$ cat config.mk
export PLATFORM = ihp-sg13g2
export DESIGN_NAME = johnson_gray_sequencer
export DESIGN_NICKNAME = d
export VERILOG_FILES = /design/src/rtl/johnson_pkg.sv /design/src/rtl/johnson_to_gray.sv /design/src/rtl/johnson_gray_sequencer.sv
export SDC_FILE = /design/constraint.sdc
export NUM_CORES = 1
export LEC_CHECK = 0
export ABC_AREA = 1
export BUFFER_PORTS_ARGS = -buffer_cell sg13g2_buf_2
export CELL_PAD_IN_SITES_DETAIL_PLACEMENT = 1
export CELL_PAD_IN_SITES_GLOBAL_PLACEMENT = 1
export CORE_AREA = 20 20 83 86
export DETAILED_ROUTE_END_ITERATION = 7
export DIE_AREA = 0 0 103 106
export GPL_ROUTABILITY_DRIVEN = 0
export PLACE_DENSITY = 0.78
export SYNTH_ARGS = -nofsm -noshare
export SYNTH_HDL_FRONTEND = slang
export SYNTH_SLANG_ARGS = --single-unit
$ cat constraint.sdc
create_clock -name clk -period 1.5 [get_ports clk]
set_input_delay 0 -clock clk [delete_from_list [all_inputs] [get_ports clk]]
set_output_delay 0 -clock clk [all_outputs]
set_load 0.1 [all_outputs]
$ cat src/rtl/johnson_pkg.sv
// Shared constants, state encoding and Johnson-code helpers for the
// Johnson/Gray sequencer slice.
package johnson_pkg;

  localparam int JOHNSON_W = 4;
  localparam int GRAY_W    = 3;

  typedef enum logic [1:0] {
    IDLE,
    RUN,
    RECOVER
  } seq_state_t;

  function automatic logic is_legal_johnson(input logic [JOHNSON_W-1:0] code);
    case (code)
      4'b0000, 4'b0001, 4'b0011, 4'b0111,
      4'b1111, 4'b1110, 4'b1100, 4'b1000: return 1'b1;
      default:                            return 1'b0;
    endcase
  endfunction

  // Illegal codes report phase 0; they never live in the register for long.
  function automatic logic [2:0] johnson_idx(input logic [JOHNSON_W-1:0] code);
    case (code)
      4'b0000: return 3'd0;
      4'b0001: return 3'd1;
      4'b0011: return 3'd2;
      4'b0111: return 3'd3;
      4'b1111: return 3'd4;
      4'b1110: return 3'd5;
      4'b1100: return 3'd6;
      4'b1000: return 3'd7;
      default: return 3'd0;
    endcase
  endfunction

endpackage

$ cat src/rtl/johnson_to_gray.sv
// 4-bit Johnson to 3-bit Gray converter: g2 = j3, g1 = j1, g0 = j0 ^ j2,
// built in the selected gate basis (AND/OR/NOT, NOR-only or NAND-only).
module johnson_to_gray
  import johnson_pkg::*;
#(
  parameter string REALIZATION = "MDNF"
) (
  input  logic [JOHNSON_W-1:0] j,
  output logic [GRAY_W-1:0]    g
);

  if (REALIZATION == "PIRS") begin : g_pirs
    logic nj0, nj1, nj2, nj3, n1, n2, nx;
    assign nj0  = ~(j[0] | j[0]);
    assign nj1  = ~(j[1] | j[1]);
    assign nj2  = ~(j[2] | j[2]);
    assign nj3  = ~(j[3] | j[3]);
    assign n1   = ~(j[0] | nj2);
    assign n2   = ~(nj0 | j[2]);
    assign nx   = ~(n1 | n2);
    assign g[0] = ~(nx | nx);
    assign g[1] = ~(nj1 | nj1);
    assign g[2] = ~(nj3 | nj3);
  end else if (REALIZATION == "SHEFFER") begin : g_sheffer
    logic m, a, b, nj1, nj3;
    assign m    = ~(j[0] & j[2]);
    assign a    = ~(j[0] & m);
    assign b    = ~(j[2] & m);
    assign g[0] = ~(a & b);
    assign nj1  = ~(j[1] & j[1]);
    assign nj3  = ~(j[3] & j[3]);
    assign g[1] = ~(nj1 & nj1);
    assign g[2] = ~(nj3 & nj3);
  end else begin : g_mdnf
    assign g[0] = (j[0] & ~j[2]) | (~j[0] & j[2]);
    assign g[1] = j[1];
    assign g[2] = j[3];
  end

endmodule

$ cat src/rtl/johnson_gray_sequencer.sv
// Johnson counter sequencer with start/stop, direction, prescaled stepping,
// synchronous loads and recovery from illegal load codes.
module johnson_gray_sequencer
  import johnson_pkg::*;
#(
  parameter string REALIZATION = "MDNF",
  parameter int    STEP_DIV    = 1
) (
  input  logic                 clk,
  input  logic                 rst,
  input  logic                 start,
  input  logic                 stop,
  input  logic                 dir,
  input  logic                 load,
  input  logic [JOHNSON_W-1:0] load_val,
  output logic [JOHNSON_W-1:0] j,
  output logic [GRAY_W-1:0]    g,
  output logic [2:0]           idx,
  output logic                 running,
  output logic                 wrap,
  output logic                 err
);

  localparam int PW = (STEP_DIV > 1) ? $clog2(STEP_DIV) : 1;
  localparam logic [PW-1:0] PRESC_LAST = PW'(STEP_DIV - 1);

  seq_state_t state, state_nxt;
  seq_state_t ret_state, ret_nxt;
  logic [PW-1:0] presc, presc_nxt;
  logic [JOHNSON_W-1:0] j_nxt;
  logic wrap_nxt;
  logic step_due;

  always_ff @(posedge clk) begin
    if (rst) begin
      state     <= IDLE;
      ret_state <= IDLE;
      presc     <= '0;
      j         <= '0;
      wrap      <= 1'b0;
    end else begin
      state     <= state_nxt;
      ret_state <= ret_nxt;
      presc     <= presc_nxt;
      j         <= j_nxt;
      wrap      <= wrap_nxt;
    end
  end

  // Stop/start still act alongside a load; the load only pre-empts the step.
  always_comb begin
    state_nxt = state;
    ret_nxt   = ret_state;
    presc_nxt = presc;
    j_nxt     = j;
    wrap_nxt  = 1'b0;
    step_due  = 1'b0;
    err       = 1'b0;

    case (state)
      IDLE: begin
        presc_nxt = '0;
        if (start && !stop) state_nxt = RUN;
      end
      RUN: begin
        if (stop) begin
          state_nxt = IDLE;
          presc_nxt = '0;
        end else if (presc == PRESC_LAST) begin
          presc_nxt = '0;
          step_due  = 1'b1;
        end else begin
          presc_nxt = presc + 1'b1;
        end
      end
      RECOVER: begin
        j_nxt     = '0;
        presc_nxt = '0;
        state_nxt = ret_state;
      end
      default: state_nxt = IDLE;
    endcase

    if (step_due) begin
      if (dir) begin
        j_nxt    = {~j[0], j[3:1]};
        wrap_nxt = (j == 4'b0000);
      end else begin
        j_nxt    = {j[2:0], ~j[3]};
        wrap_nxt = (j == 4'b1000);
      end
    end

    // An illegal load parks the register at 0000 for one RECOVER cycle and
    // remembers where to go afterwards.
    if (load) begin
      wrap_nxt  = 1'b0;
      presc_nxt = '0;
      if (is_legal_johnson(load_val)) begin
        j_nxt = load_val;
      end else begin
        err       = !rst;
        j_nxt     = '0;
        ret_nxt   = state_nxt;
        state_nxt = RECOVER;
      end
    end
  end

  assign running = (state == RUN);
  assign idx     = johnson_idx(j);

  johnson_to_gray #(
    .REALIZATION(REALIZATION)
  ) u_j2g (
    .j(j),
    .g(g)
  );

endmodule

# --- Word-level counts from Yosys, hierarchy flattened ---
# Memories as Yosys holds them, arrays and structs flattened. A register that Yosys moved wholly into a read port is not among the register bits.
# Index checks and enable logic that the tools add are counted.
# Widths: inputs -> output; s select.
totals:
  regBits: 10
  mem_bits_ro: 64
  inputBits: 10
  out_inout_bits: 13
  n_memories: 2
classes:
  n_addsub: 1
  n_eq_ne: 3
  n_mux: 22
  n_bitwise: 8
  n_reduce_logical: 11
memory_table:
  columns: ["name", "words", "width", "rd", "rd_ports_with_merged_regs", "wr", "line_no", "rtl"]
  rows:
  - ["(no name shown)", 16, 3, 1, 1, 0, "johnson_pkg.sv:24", "case (code)"]
  - ["(no name shown)", 16, 1, 1, 0, 0, "johnson_pkg.sv:15", "case (code)"]
ops:
  columns: ["operator", "n"]
  rows:
  - ["$mux 4", 7]
  - ["$mux 1", 9]
  - ["$mux 2", 4]
  - ["$pmux 2 s3", 1]
  - ["$not 1->1", 5]
  - ["$eq 4x4->1 const B", 1]
  - ["$logic_not 4->1", 1]
  - ["$reduce_or 2->1", 2]
  - ["$reduce_bool 3->1", 1]
  - ["$reduce_or 3->1", 1]
  - ["$and 1x1->1", 2]
  - ["$eq 2x1->1 const B", 1]
  - ["$eq 2x2->1 const B", 1]
  - ["$logic_not 1->1", 2]
  - ["$logic_not 2->1", 1]
  - ["$pmux 1 s2", 1]
  - ["$reduce_and 2->1", 1]
  - ["$reduce_bool 2->1", 1]
  - ["$add 1x1->1 const B", 1]
  - ["$logic_and 1x1->1", 1]
  - ["$or 1x1->1", 1]

# --- Longest topological paths before layout ---
# Gate-level depths: netlist of the first run.
depth:
  ltp_word: 7
  mapped_depth: 10
  mapped_depth_nobuf: 10

# --- Cells and area by module ---
# A second synthesis of the first run with hierarchy kept.
hier_totals:
  cells_unflattened: 112
  area_unflattened_um2: 1391.6
by_module_without_submodules:
  columns: ["mod", "n_inst", "cells_per_inst", "area_per_inst_um2", "seq_area_each_um2"]
  rows:
  - ["johnson_gray_sequencer", 1, 109, 1362.6, 587.9]
  - ["johnson_to_gray", 1, 3, 29.0, 0.0]

# --- Worst setup path after synthesis of the first run ---
# Ideal clock, no wire load.
synth_path:
  path_type: "flip-flop to output port"
  start: "register j[2]"
  end: "output port g[0]"
  t_arrival_ns: 1.286
  required_time_ns: 1.500
  slack_ns: 0.214
  stages_incl_launch_ff: 2
  path_cell_list: "dfrbpq_1 xor2_1"
synth_between:
  elab_chain_len: 3
  word_cells_on_any_way: 4
synth_lines:
  columns: ["item", "line_no", "rtl"]
  rows:
  - ["from (decl)", "johnson_gray_sequencer.sv:16", "output logic [JOHNSON_W-1:0] j,"]
  - ["from (signal assigned)", "johnson_gray_sequencer.sv:45", "j <= j_nxt;"]
  - ["$not 1->1", "johnson_to_gray.sv:35", "assign g[0] = (j[0] & ~j[2]) | (~j[0] & j[2]);"]
  - ["$and 1x1->1", "johnson_to_gray.sv:35", null]
  - ["$or 1x1->1 *", "johnson_to_gray.sv:35", null]
  - ["to (decl)", "johnson_gray_sequencer.sv:17", "output logic [GRAY_W-1:0] g,"]
# Mark *: on every way between the ends. The rest lies on a longest branch, timed or not.

# --- Worst setup path in the final report of the first run ---
layout_path:
  start: "register state[1]"
  end: "register, netlist name idx[0]"
layout_between:
  elab_chain_len: 6
  word_cells_on_any_way: 8
layout_lines:
  columns: ["item", "line_no", "rtl"]
  rows:
  - ["from (decl)", "johnson_gray_sequencer.sv:27", "seq_state_t state, state_nxt;"]
  - ["from (signal assigned)", "johnson_gray_sequencer.sv:42", "state <= state_nxt;"]
  - ["$eq 2x1->1", "johnson_gray_sequencer.sv:60", "case (state)"]
  - ["$mux 1", "johnson_gray_sequencer.sv:60", null]
  - ["$mux 4", "johnson_gray_sequencer.sv:84", "if (step_due) begin"]
  - ["$mux 4", "johnson_gray_sequencer.sv:96", "if (load) begin"]
  - ["$mux 4 (no line) * (2 in a row)", null, null]
# Marked as above.
# A chain may end at the register's enable or synchronous reset.

==> results.ini, run 1 <==
[outcome]
status=complete, no violations

[detailed_routing]
remaining_drc_errors=0
viasPerCell=5.22
wl_metal4_um=26
routedWlPerCell_um=22.1
wl_metal2_mm=2.18
drtIter0Drc=28
drtAntennaViolNets=0
wl_metal3_mm=1.35
drt-total-wl_mm=3.55
drt-pass1-iter-count=4
routed-via-count=841

[synthesis]
synth_comb_area_leader=simple AND/OR/NAND/NOR gates
synth_top_area_frac=0.375
syn_avg_cell_area_sq_um=12.5
yosysWarnings=1
synth.area.top_cells=dfrbpq_1 37%, nand2_1 13%, inv_1 5.5%
synth_simple_gate_area_share=0.453
synthFlopType=dfrbpq_1
yosys-top-cells-count=29 x nand2_1, 16 x inv_1, 12 x dfrbpq_1, 10 x nor2_1
yosysTopAreaCell=dfrbpq_1
ys_types=26
synth_compound_area_frac=0.0751
synth_seq_area_share=0.375
post-synth-top-count-cell=nand2_1
syn_inst=126
ys_ff_latch=12
synth_xor_area_frac=0.00925
syn_area_sq_mm=0.00157
synth_mux_area_frac=0

[worst_setup_path]
r2r-end=idx[0]
cp_top_family=simple AND/OR/NAND/NOR gates
crit_path_end=idx[0]
path_max_fanout=5
worst_ep_arrival_time_ns=1.16
worst-path-buf-inv=1
rrSetupSlack_ns=0.39
worst_setup_path_start_kind=register
critPathRequiredTime_ns=1.55
path_cells=inv_4 -> nand3b_1 -> nand2_2 -> o21ai_1 -> nand2b_1 -> nor2_2 -> nor2_1 -> nor2_2
cp-end-kind=register
slowest_delay_ns=0.26
timing.rr.start=state[1]
worstSetupPathType=register to register
crit_slowest_cell=dfrbpq_1
reg2reg_depth=8
startpoint=state[1]
cpMostUsedCell=nor2_2
crit_cells=8

[clocking]
clock_sinks=12
clock_latency_ns=0.16
htreeDepth=1
cts_root_buf=buf_2
cts_made_buffers=3
post_cts_resized=0
clk_pin_slew_ns=0.07
cts_tree=built
cts_buffer_depth=2

[grt]
antenna_found_initial=0
grt_pass1_wl_mm=5.85
grt.overflow.total=0
grt_max_degree=8
grt_pass1_vias=928
track_usage=0.0486

[sta]
period_needed_ns=1.11
final_hold_viol_count=0
skew_ns=0.00388
slew_headroom=0.913
post-route-period-util=0.737
final_max_slew_viol_count=0
final-setup-viol-count=0
grt_setup_unrepaired=no
max_clock_freq_mhz=905
drv_fanout=0
setup_ws_ns=0.395
worst_pin_slew_ns=0.219
finalSetupTns_ns=0

[finish]
syn_to_final_growth_pct=19.7
nFillCells=303
drive_above_1_share=0.298
diodes=0
final_net_count=173

[worst_hold_path]
min_path_type=primary input to register

[floorplan]
die_w_um=103
io_pins=23
die_h_um=106
core-area_sq_mm=0.00377
initial_core_util=0.416
row_count=16
n_tap_cell=0
fp.dieArea_sq_mm=0.0109

[power_and_ir_drop]
vdd_drop_max_mv=2.29
powerDensity_mw_per_mm2=385
p_leak_nw=108

[placement]
place_ws_ns=0.425
port-buffer-count=22
dp_hpwl_mm=3.12

[flow_run]
cap_violations=0

-- cells in the final DEF (no fill, tap or decap), types with 2 or more instances in the layout --
| master | instances |
|---|---|
| nor2b_2 | 2 |
| nor3_1 | 3 |
| buf_2 | 25 |
| o21ai_1 | 6 |
| nor2b_1 | 3 |
| nor2_2 | 7 |
| nand2b_1 | 3 |
| nand4_1 | 2 |
| nor2_1 | 10 |
| nand2_2 | 7 |
| inv_1 | 16 |
| tiehi | 12 |
| inv_4 | 2 |
| nor3_2 | 2 |
| dfrbpq_1 | 12 |
| nand3_1 | 7 |
| nand2_1 | 29 |
| a21oi_1 | 4 |
-- per-stage QoR --
step           std cells  utilization  hold slack (ns)  power [W]  instance area [sq um]
2_1_floorplan        137            -           0.0559   0.000584                   1650
3_3_place_gp         157        0.486            0.178   0.000623                   1830
3_5_place_dp         157        0.486            0.187   0.000629                   1830
4_1_cts              160        0.493         0.000549   0.000727                   1860
5_1_grt              161        0.498            0.104   0.000752                   1880
6_report             161        0.498           0.0967   0.000723                   1880
-- registers in the layout, summed over array words and instances, names as in the netlist --
| name | flops |
|---|---|
| idx | 3 |
| state | 2 |
| ret_state | 2 |
| wrap | 1 |
| j | 4 |
-- routing by layer --
| metal | vias to the layer above | global-route usage | share of wire |
|---|---|---|---|
| Metal2 | 369 | 0.137 | 0.61 |
| Metal1 | 462 | - | - |
| Metal3 | 10 | 0.0678 | 0.38 |
| Metal4 | 0 | 0 | 0.0073 |
| Metal5 | - | 0 | 0 |
-- layout make-up --
class | count | area, sq um | share of cell area
inverter | 19 | 116 | 0.0618
tie | 12 | 87.1 | 0.0464
sequential | 12 | 588 | 0.313
timing repair buffer | 23 | 216 | 0.115
clock buffer | 3 | 27.2 | 0.0145
multi-input combinational | 92 | 844 | 0.449
-- repair_timing --
| action | 4_1_cts | 5_1_grt |
|---|---|---|
| hold buffers | 0 | 1 |
| endpoints found under the hold margin | 0 | 1 |
| setup buffers | 0 | 0 |
-- worst min-delay path by stage --
stage / from / to / slack (ns) / cells past startpoint
2_1_floorplan: rst / j[0] / 0.06 / 1
3_3_place_gp: rst / j[2] / 0.18 / 2
3_5_place_dp: rst / j[2] / 0.19 / 2
4_1_cts: rst / j[2] / 0.0005 / 2
5_1_grt: dir / wrap / 0.10 / 4
6_report: dir / wrap / 0.1 / 4
-- worst min-delay path, cell delays in order --
cell     delay [ns]
buf_2          0.07
nand2_1        0.07
nand3_1        0.05
nor4_1         0.04
-- kinds of logic (layout without fill, tap and decap cells) --
kind of cell              Yosys count  after routing
AOI/OAI and AO/OA                  12             12
and+or+nand+nor                    79             79
other                               1             12
xor gates and xnor gates            1              1
buffers and inverters              21             45
DFF                                12             12
-- power by group --
part           total (W)  internal, W  switching, W
combinational   0.000166    0.0000443      0.000122
sequential      0.000455     0.000446    0.00000836
clock           0.000102    0.0000401     0.0000623
Power figures use the tool's default switching activity.
==> run 2: changes to the inputs <==
- CORE_AREA: 20 20 83 86 -> unset
- CORE_MARGIN: unset -> 20
- CORE_UTILIZATION: unset -> 40
- DIE_AREA: 0 0 103 106 -> unset
- clock period: 1.5 -> 1.05 ns (I/O delays scaled with it)
==> run 2 against run 1 <==
  * Sequential cell count stayed put
  * Clock skew is 0.0034 ns higher
  * Via count is 11% higher
  * Critical path type unchanged
  * Final cell count is 8.7% higher
  * Global-route usage is 0.18 points higher
  * Largest power group unchanged
  * Setup slack worse by 0.37 ns
  * Wire length is 14% higher
==> results.ini, run 2 (same netlist as run 1, synthesis figures left out) <==
[grt]
antenna_found_initial=0  ; unchanged
grt_pass1_wl_mm=5.98  ; was 5.85 mm
track_usage=0.0505  ; was 0.0486
grt_max_degree=8  ; unchanged
grt_pass1_vias=942  ; was 928
grt.overflow.total=0  ; unchanged

[floorplan]
core-area_sq_mm=0.00354  ; was 0.00377 sq mm
die_h_um=103  ; was 106 um
row_count=15  ; was 16
n_tap_cell=0  ; unchanged
die_w_um=103  ; about the same
fp.dieArea_sq_mm=0.0105  ; was 0.0109 sq mm
io_pins=23  ; unchanged
initial_core_util=0.444  ; was 0.416

[clocking]
cts_made_buffers=3  ; unchanged
clk_pin_slew_ns=0.08  ; was 0.07 ns
clock_sinks=12  ; unchanged
clock_latency_ns=0.17  ; was 0.16 ns
cts_tree=built  ; unchanged
cts_root_buf=buf_2  ; unchanged
htreeDepth=1  ; unchanged
cts_buffer_depth=2  ; unchanged

[outcome]
status=complete, no violations  ; unchanged

[finish]
top_register=j  ; unchanged
finalNonFillerCells=175  ; was 161
final_core_util=0.589  ; was 0.498
final_net_count=187  ; was 173
largest_reg_flops=4  ; unchanged
drive_above_1_share=0.417  ; was 0.298
diodes=0  ; unchanged
final_common_cell=buf_2  ; was nand2_1
final_cell_mix=27 x buf_2, 23 x nand2_1, 16 x inv_1  ; was 29 x nand2_1, 25 x buf_2, 16 x inv_1
syn_to_final_growth_pct=32.8  ; was 19.7%

[detailed_routing]
remaining_drc_errors=0  ; unchanged
drt-pass1-iter-count=4  ; unchanged
drt-total-wl_mm=4.03  ; was 3.55 mm
drtIter0Drc=49  ; was 28
viasPerCell=5.34  ; was 5.22
routed-via-count=934  ; was 841
routedWlPerCell_um=23.1  ; was 22.1 um
drtAntennaViolNets=0  ; unchanged

[sta]
slew_headroom=0.913  ; about the same
final_hold_viol_count=0  ; unchanged
setup_ws_ns=0.0275  ; was 0.395 ns
skew_ns=0.00724  ; was 0.00388 ns
grt_setup_unrepaired=yes  ; was no
final_max_slew_viol_count=0  ; unchanged
max_clock_freq_mhz=978  ; was 905 MHz
finalSetupTns_ns=0  ; unchanged
post-route-period-util=0.974  ; was 0.737
worst_pin_slew_ns=0.219  ; about the same
final-setup-viol-count=0  ; unchanged
fin_hold_ws_ns=0.111  ; was 0.0967 ns
drv_fanout=0  ; unchanged
period_needed_ns=1.02  ; was 1.11 ns

[worst_setup_path]
critPathRequiredTime_ns=1.11  ; was 1.55 ns
worstSetupPathType=register to register  ; unchanged
cp-end-kind=register  ; unchanged
worst_ep_arrival_time_ns=1.08  ; was 1.16 ns
worst_setup_path_start_kind=register  ; unchanged
path_max_fanout=4  ; was 5

[placement]
dp_hpwl_mm=3.12  ; about the same
dp_cells=159  ; was 157
port-buffer-count=22  ; unchanged
place_ws_ns=0.00391  ; was 0.425 ns

[power_and_ir_drop]
powerDensity_mw_per_mm2=516  ; was 385 mW/mm^2
p_leak_nw=77.2  ; was 108 nW
vdd_drop_max_mv=6.26  ; was 2.29 mV

[flow_run]
cap_violations=0  ; unchanged

[worst_hold_path]
min_path_type=primary input to register  ; unchanged

run 2: through the flow:
stage / power, W / area, sq um
3_3_place_gp: 0.000894 / 1860
4_1_cts: 0.00105 / 1920
2_1_floorplan: 0.000836 / 1660
5_1_grt: 0.00112 / 2080
6_report: 0.00108 / 2080
3_5_place_dp: 0.000901 / 1860
run 2: cell type report:
type | instances | area (sq um)
clock buffers | 3 | 27.2
fillers | 287 | 1450
inverters | 19 | 120
multi-input cells | 92 | 907
flip-flops and latches | 12 | 599
tie cells | 12 | 87.1
repair buffers | 37 | 345
run 2: timing repair:
| item | CTS | global route |
|---|---|---|
| gates resized for setup | 2 | 20 |
| hold buffers | 1 | 0 |
| hold endpoints to repair | 2 | 0 |
| pin swaps | 0 | 17 |
| setup buffers | 1 | 13 |
| setup endpoints to repair | 1 | 3 |
run 2: path summary, 6_finish.rpt:
check          startpoint  slack (ns)            to  cells past startpoint
min reg2reg  ret_state[1]        0.29  ret_state[1]                      2
min                   dir        0.11          wrap                      4
max              state[1]        0.03        idx[0]                      8
max reg2reg      state[1]        0.03        idx[0]                      8
run 2: power by group:
group / switching [W] / total, W / internal, W
Combinational: 0.000190 / 0.000270 / 0.0000791
Clock: 0.0000966 / 0.000154 / 0.0000575
Sequential: 0.0000123 / 0.000653 / 0.000640
Total: 0.000299 / 0.00108 / 0.000777
run 2: metal layers:
metal   routed length, um  up-vias  global-route usage  share of wire
Metal1                  -      487                   -              -
Metal2               2340      422               0.138           0.58
Metal5                  0        -                   0              0
Metal4                151        0                   0          0.037
Metal3               1540       25              0.0729           0.38
run 2: critical path, stage by stage, from the launching register on:
cell      delay [ns]
dfrbpq_2        0.23
buf_1           0.09
a21oi_2         0.10
nand2_2         0.07
o21ai_1         0.17
nor2b_2         0.08
nor2_2          0.08
nor2_2          0.05
nor2_2          0.05
==> run 3: changes to the inputs <==
- CORE_UTILIZATION: 40 -> 32
- PLACE_DENSITY: 0.78 -> 0.64
==> run 3 against run 2 <==
  * Critical path depth rose by 3
  * Register-to-register slack gained 0.02 ns
  * Die area up 15%
  * Total power rose by 5.4%
  * Sequential share of layout area rose by 0.13 points
  * Critical endpoint unchanged
  * Setup slack gained 0.018 ns
==> results.ini, run 3 (same netlist as run 1, synthesis figures left out) <==
[detailed_routing]
viasPerCell=5.01  ; was 5.34
dr.max_layer_used=Metal4  ; unchanged
routed-via-count=886  ; was 934
drt-total-wl_mm=3.70  ; was 4.03 mm
wl_metal4_um=18  ; was 151 um
drt-pass1-iter-count=4  ; unchanged
drtAntennaViolNets=0  ; unchanged
wl_metal2_mm=2.19  ; was 2.34 mm
remaining_drc_errors=0  ; unchanged
wl_metal3_mm=1.49  ; was 1.54 mm
routedWlPerCell_um=20.9  ; was 23.1 um
drtIter0Drc=50  ; was 49

[grt]
grt.overflow.total=0  ; unchanged
track_usage=0.0446  ; was 0.0505
antenna_found_initial=0  ; unchanged
grt_pass1_wl_mm=5.94  ; was 5.98 mm
grt_pass1_vias=953  ; was 942
grt_max_degree=8  ; unchanged

[outcome]
status=complete, no violations  ; unchanged

[worst_setup_path]
worst_setup_path_start_kind=register  ; unchanged
cp_top_family=simple AND/OR/NAND/NOR gates  ; unchanged
crit_path_end=idx[0]  ; unchanged
cpMostUsedCell=nand2_2  ; was nor2_2
crit_cells=11  ; was 8
reg2reg_depth=11  ; was 8
cp-end-kind=register  ; unchanged
crit_slowest_cell=dfrbpq_2  ; unchanged
slowest_delay_ns=0.22  ; was 0.23 ns
path_cells=inv_4 -> nand2_2 -> nor3_2 -> buf_1 -> nand2_1 -> nand2_1 -> nor2_2 -> nand2_2 -> nand2_2 -> nor2b_2 -> nor2_2  ; was buf_1 -> a21oi_2 -> nand2_2 -> o21ai_1 -> nor2b_2 -> nor2_2 -> nor2_2 -> nor2_2
timing.rr.start=state[1]  ; unchanged
worstSetupPathType=register to register  ; unchanged
worst_ep_arrival_time_ns=1.07  ; was 1.08 ns
startpoint=state[1]  ; unchanged
rrSetupSlack_ns=0.05  ; was 0.03 ns
path_max_fanout=4  ; unchanged
critPathRequiredTime_ns=1.12  ; was 1.11 ns
r2r-end=idx[0]  ; unchanged
worst-path-buf-inv=2  ; was 1

[placement]
dp_cells=162  ; was 159
dp_hpwl_mm=2.98  ; was 3.12 mm
place_ws_ns=-0.0147  ; was 0.00391 ns
port-buffer-count=22  ; unchanged

[clocking]
cts_made_buffers=3  ; unchanged
cts_buffer_depth=2  ; unchanged
clk_pin_slew_ns=0.05  ; was 0.08 ns
cts_tree=built  ; unchanged
cts_root_buf=buf_4  ; was buf_2
clock_sinks=12  ; unchanged
clock_latency_ns=0.17  ; about the same
htreeDepth=1  ; unchanged

[floorplan]
io_pins=23  ; unchanged
row_count=17  ; was 15
initial_core_util=0.351  ; was 0.444
fp.dieArea_sq_mm=0.0121  ; was 0.0105 sq mm
die_w_um=110  ; was 103 um
core-area_sq_mm=0.00447  ; was 0.00354 sq mm
n_tap_cell=0  ; unchanged
die_h_um=110  ; was 103 um

[finish]
syn_to_final_growth_pct=32.3  ; was 32.8%
final_net_count=188  ; was 187
drive_above_1_share=0.395  ; was 0.417
final_common_cell=buf_2  ; unchanged
final_cell_mix=26 x buf_2, 21 x nand2_1, 16 x inv_1  ; was 27 x buf_2, 23 x nand2_1, 16 x inv_1
largest_reg_flops=4  ; unchanged
multi_input_area_sq_um=884  ; was 907 sq um
nFillCells=358  ; was 287
diodes=0  ; unchanged
finalNonFillerCells=177  ; was 175
top_register=j  ; unchanged
seqCellArea_sq_um=599  ; unchanged

[sta]
final_max_slew_viol_count=0  ; unchanged
max_clock_freq_mhz=996  ; was 978 MHz
setup_ws_ns=0.0458  ; was 0.0275 ns
worst_pin_slew_ns=0.222  ; was 0.219 ns
slew_headroom=0.911  ; was 0.913
skew_ns=0.00235  ; was 0.00724 ns
final_hold_viol_count=0  ; unchanged
grt_setup_unrepaired=yes  ; unchanged
post-route-period-util=0.956  ; was 0.974
final-setup-viol-count=0  ; unchanged
period_needed_ns=1.00  ; was 1.02 ns
fin_hold_ws_ns=0.0816  ; was 0.111 ns
drv_fanout=0  ; unchanged

[power_and_ir_drop]
switching_share=0.262  ; was 0.278
switchingPower_w=0.000297  ; was 0.000299 W
vdd_drop_max_mv=5.08  ; was 6.26 mV
p_int_w=0.000837  ; was 0.000777 W
clockPowerShare=0.194  ; was 0.143
powerDensity_mw_per_mm2=546  ; was 516 mW/mm^2
finalPower_w=0.00113  ; was 0.00108 W
p_leak_nw=139  ; was 77.2 nW
power_frac_seq=0.578  ; was 0.606
comb_power_share=0.228  ; was 0.250

[flow_run]
cap_violations=0  ; unchanged

[worst_hold_path]
min_path_type=primary input to register  ; unchanged

run 3: changes by cell type in the layout (fill, tap and decap cells not counted), moves of 2 or more:
cell	before	now
nor2b_1	1	3
nand2_1	23	21
nand2_2	13	15
nor2b_2	4	2
nor3_1	1	3
buf_4	1	4
nor3_2	4	2
run 3: power groups by stage:
stage | logic (W) | registers, W | clock network, W
after global routing | 0.000281 | 0.000656 | 0.000250
after detailed placement | 0.000238 | 0.000663 | 0
after CTS | 0.000245 | 0.000655 | 0.000231
after global placement | 0.000236 | 0.000663 | 0
final | 0.000258 | 0.000656 | 0.000220
after floorplan | 0.000127 | 0.000709 | 0
run 3: area by class of cell:
| type | count | share of cell area |
|---|---|---|
| multi-input combinational | 92 | 0.426 |
| sequential | 12 | 0.288 |
| timing repair buffer | 38 | 0.163 |
| inverter | 19 | 0.0559 |
| tie | 12 | 0.0420 |
| clock buffer | 4 | 0.0245 |
run 3: worst min path at each step:
| stage | startpoint | endpoint | cells after the start |
|---|---|---|---|
| floorplan | rst | j[0] | 1 |
| detailed placement | rst | j[0] | 2 |
| CTS | dir | wrap | 4 |
| finish | stop | wrap | 4 |
| global route | stop | wrap | 4 |
| global placement | rst | j[1] | 2 |
run 3: per-layer routing:
layer	global-route usage	vias up
Metal2	0.120	388
Metal3	0.0653	6
Metal4	0	0
Metal5	0	-
Metal1	-	492
run 3: repair_timing:
item                                    in CTS  in global routing
endpoints found under the setup margin       2                  5
pin swaps                                    1                 10
setup buffers                                3                  7
hold buffers                                 1                  0
gates resized for setup                      3                 13
hold endpoints to repair                     2                  0
run 3: worst reg2reg max path: cells and delay by family, from the launching register on:
family	cells	stage delay [ns]
AND/OR/NAND/NOR	9	0.53
flip-flops	1	0.22
buffers and inverters	2	0.15
run 3: metrics by stage:
| stage | setup TNS [ns] | instance area [sq um] | utilization |
|---|---|---|---|
| 2_1_floorplan | 0 | 1660 | - |
| 3_3_place_gp | -0.00238 | 1880 | 0.420 |
| 4_1_cts | 0 | 1980 | 0.442 |
| 6_report | 0 | 2080 | 0.464 |
| 3_5_place_dp | -0.0208 | 1880 | 0.420 |
| 5_1_grt | -0.132 | 2080 | 0.464 |
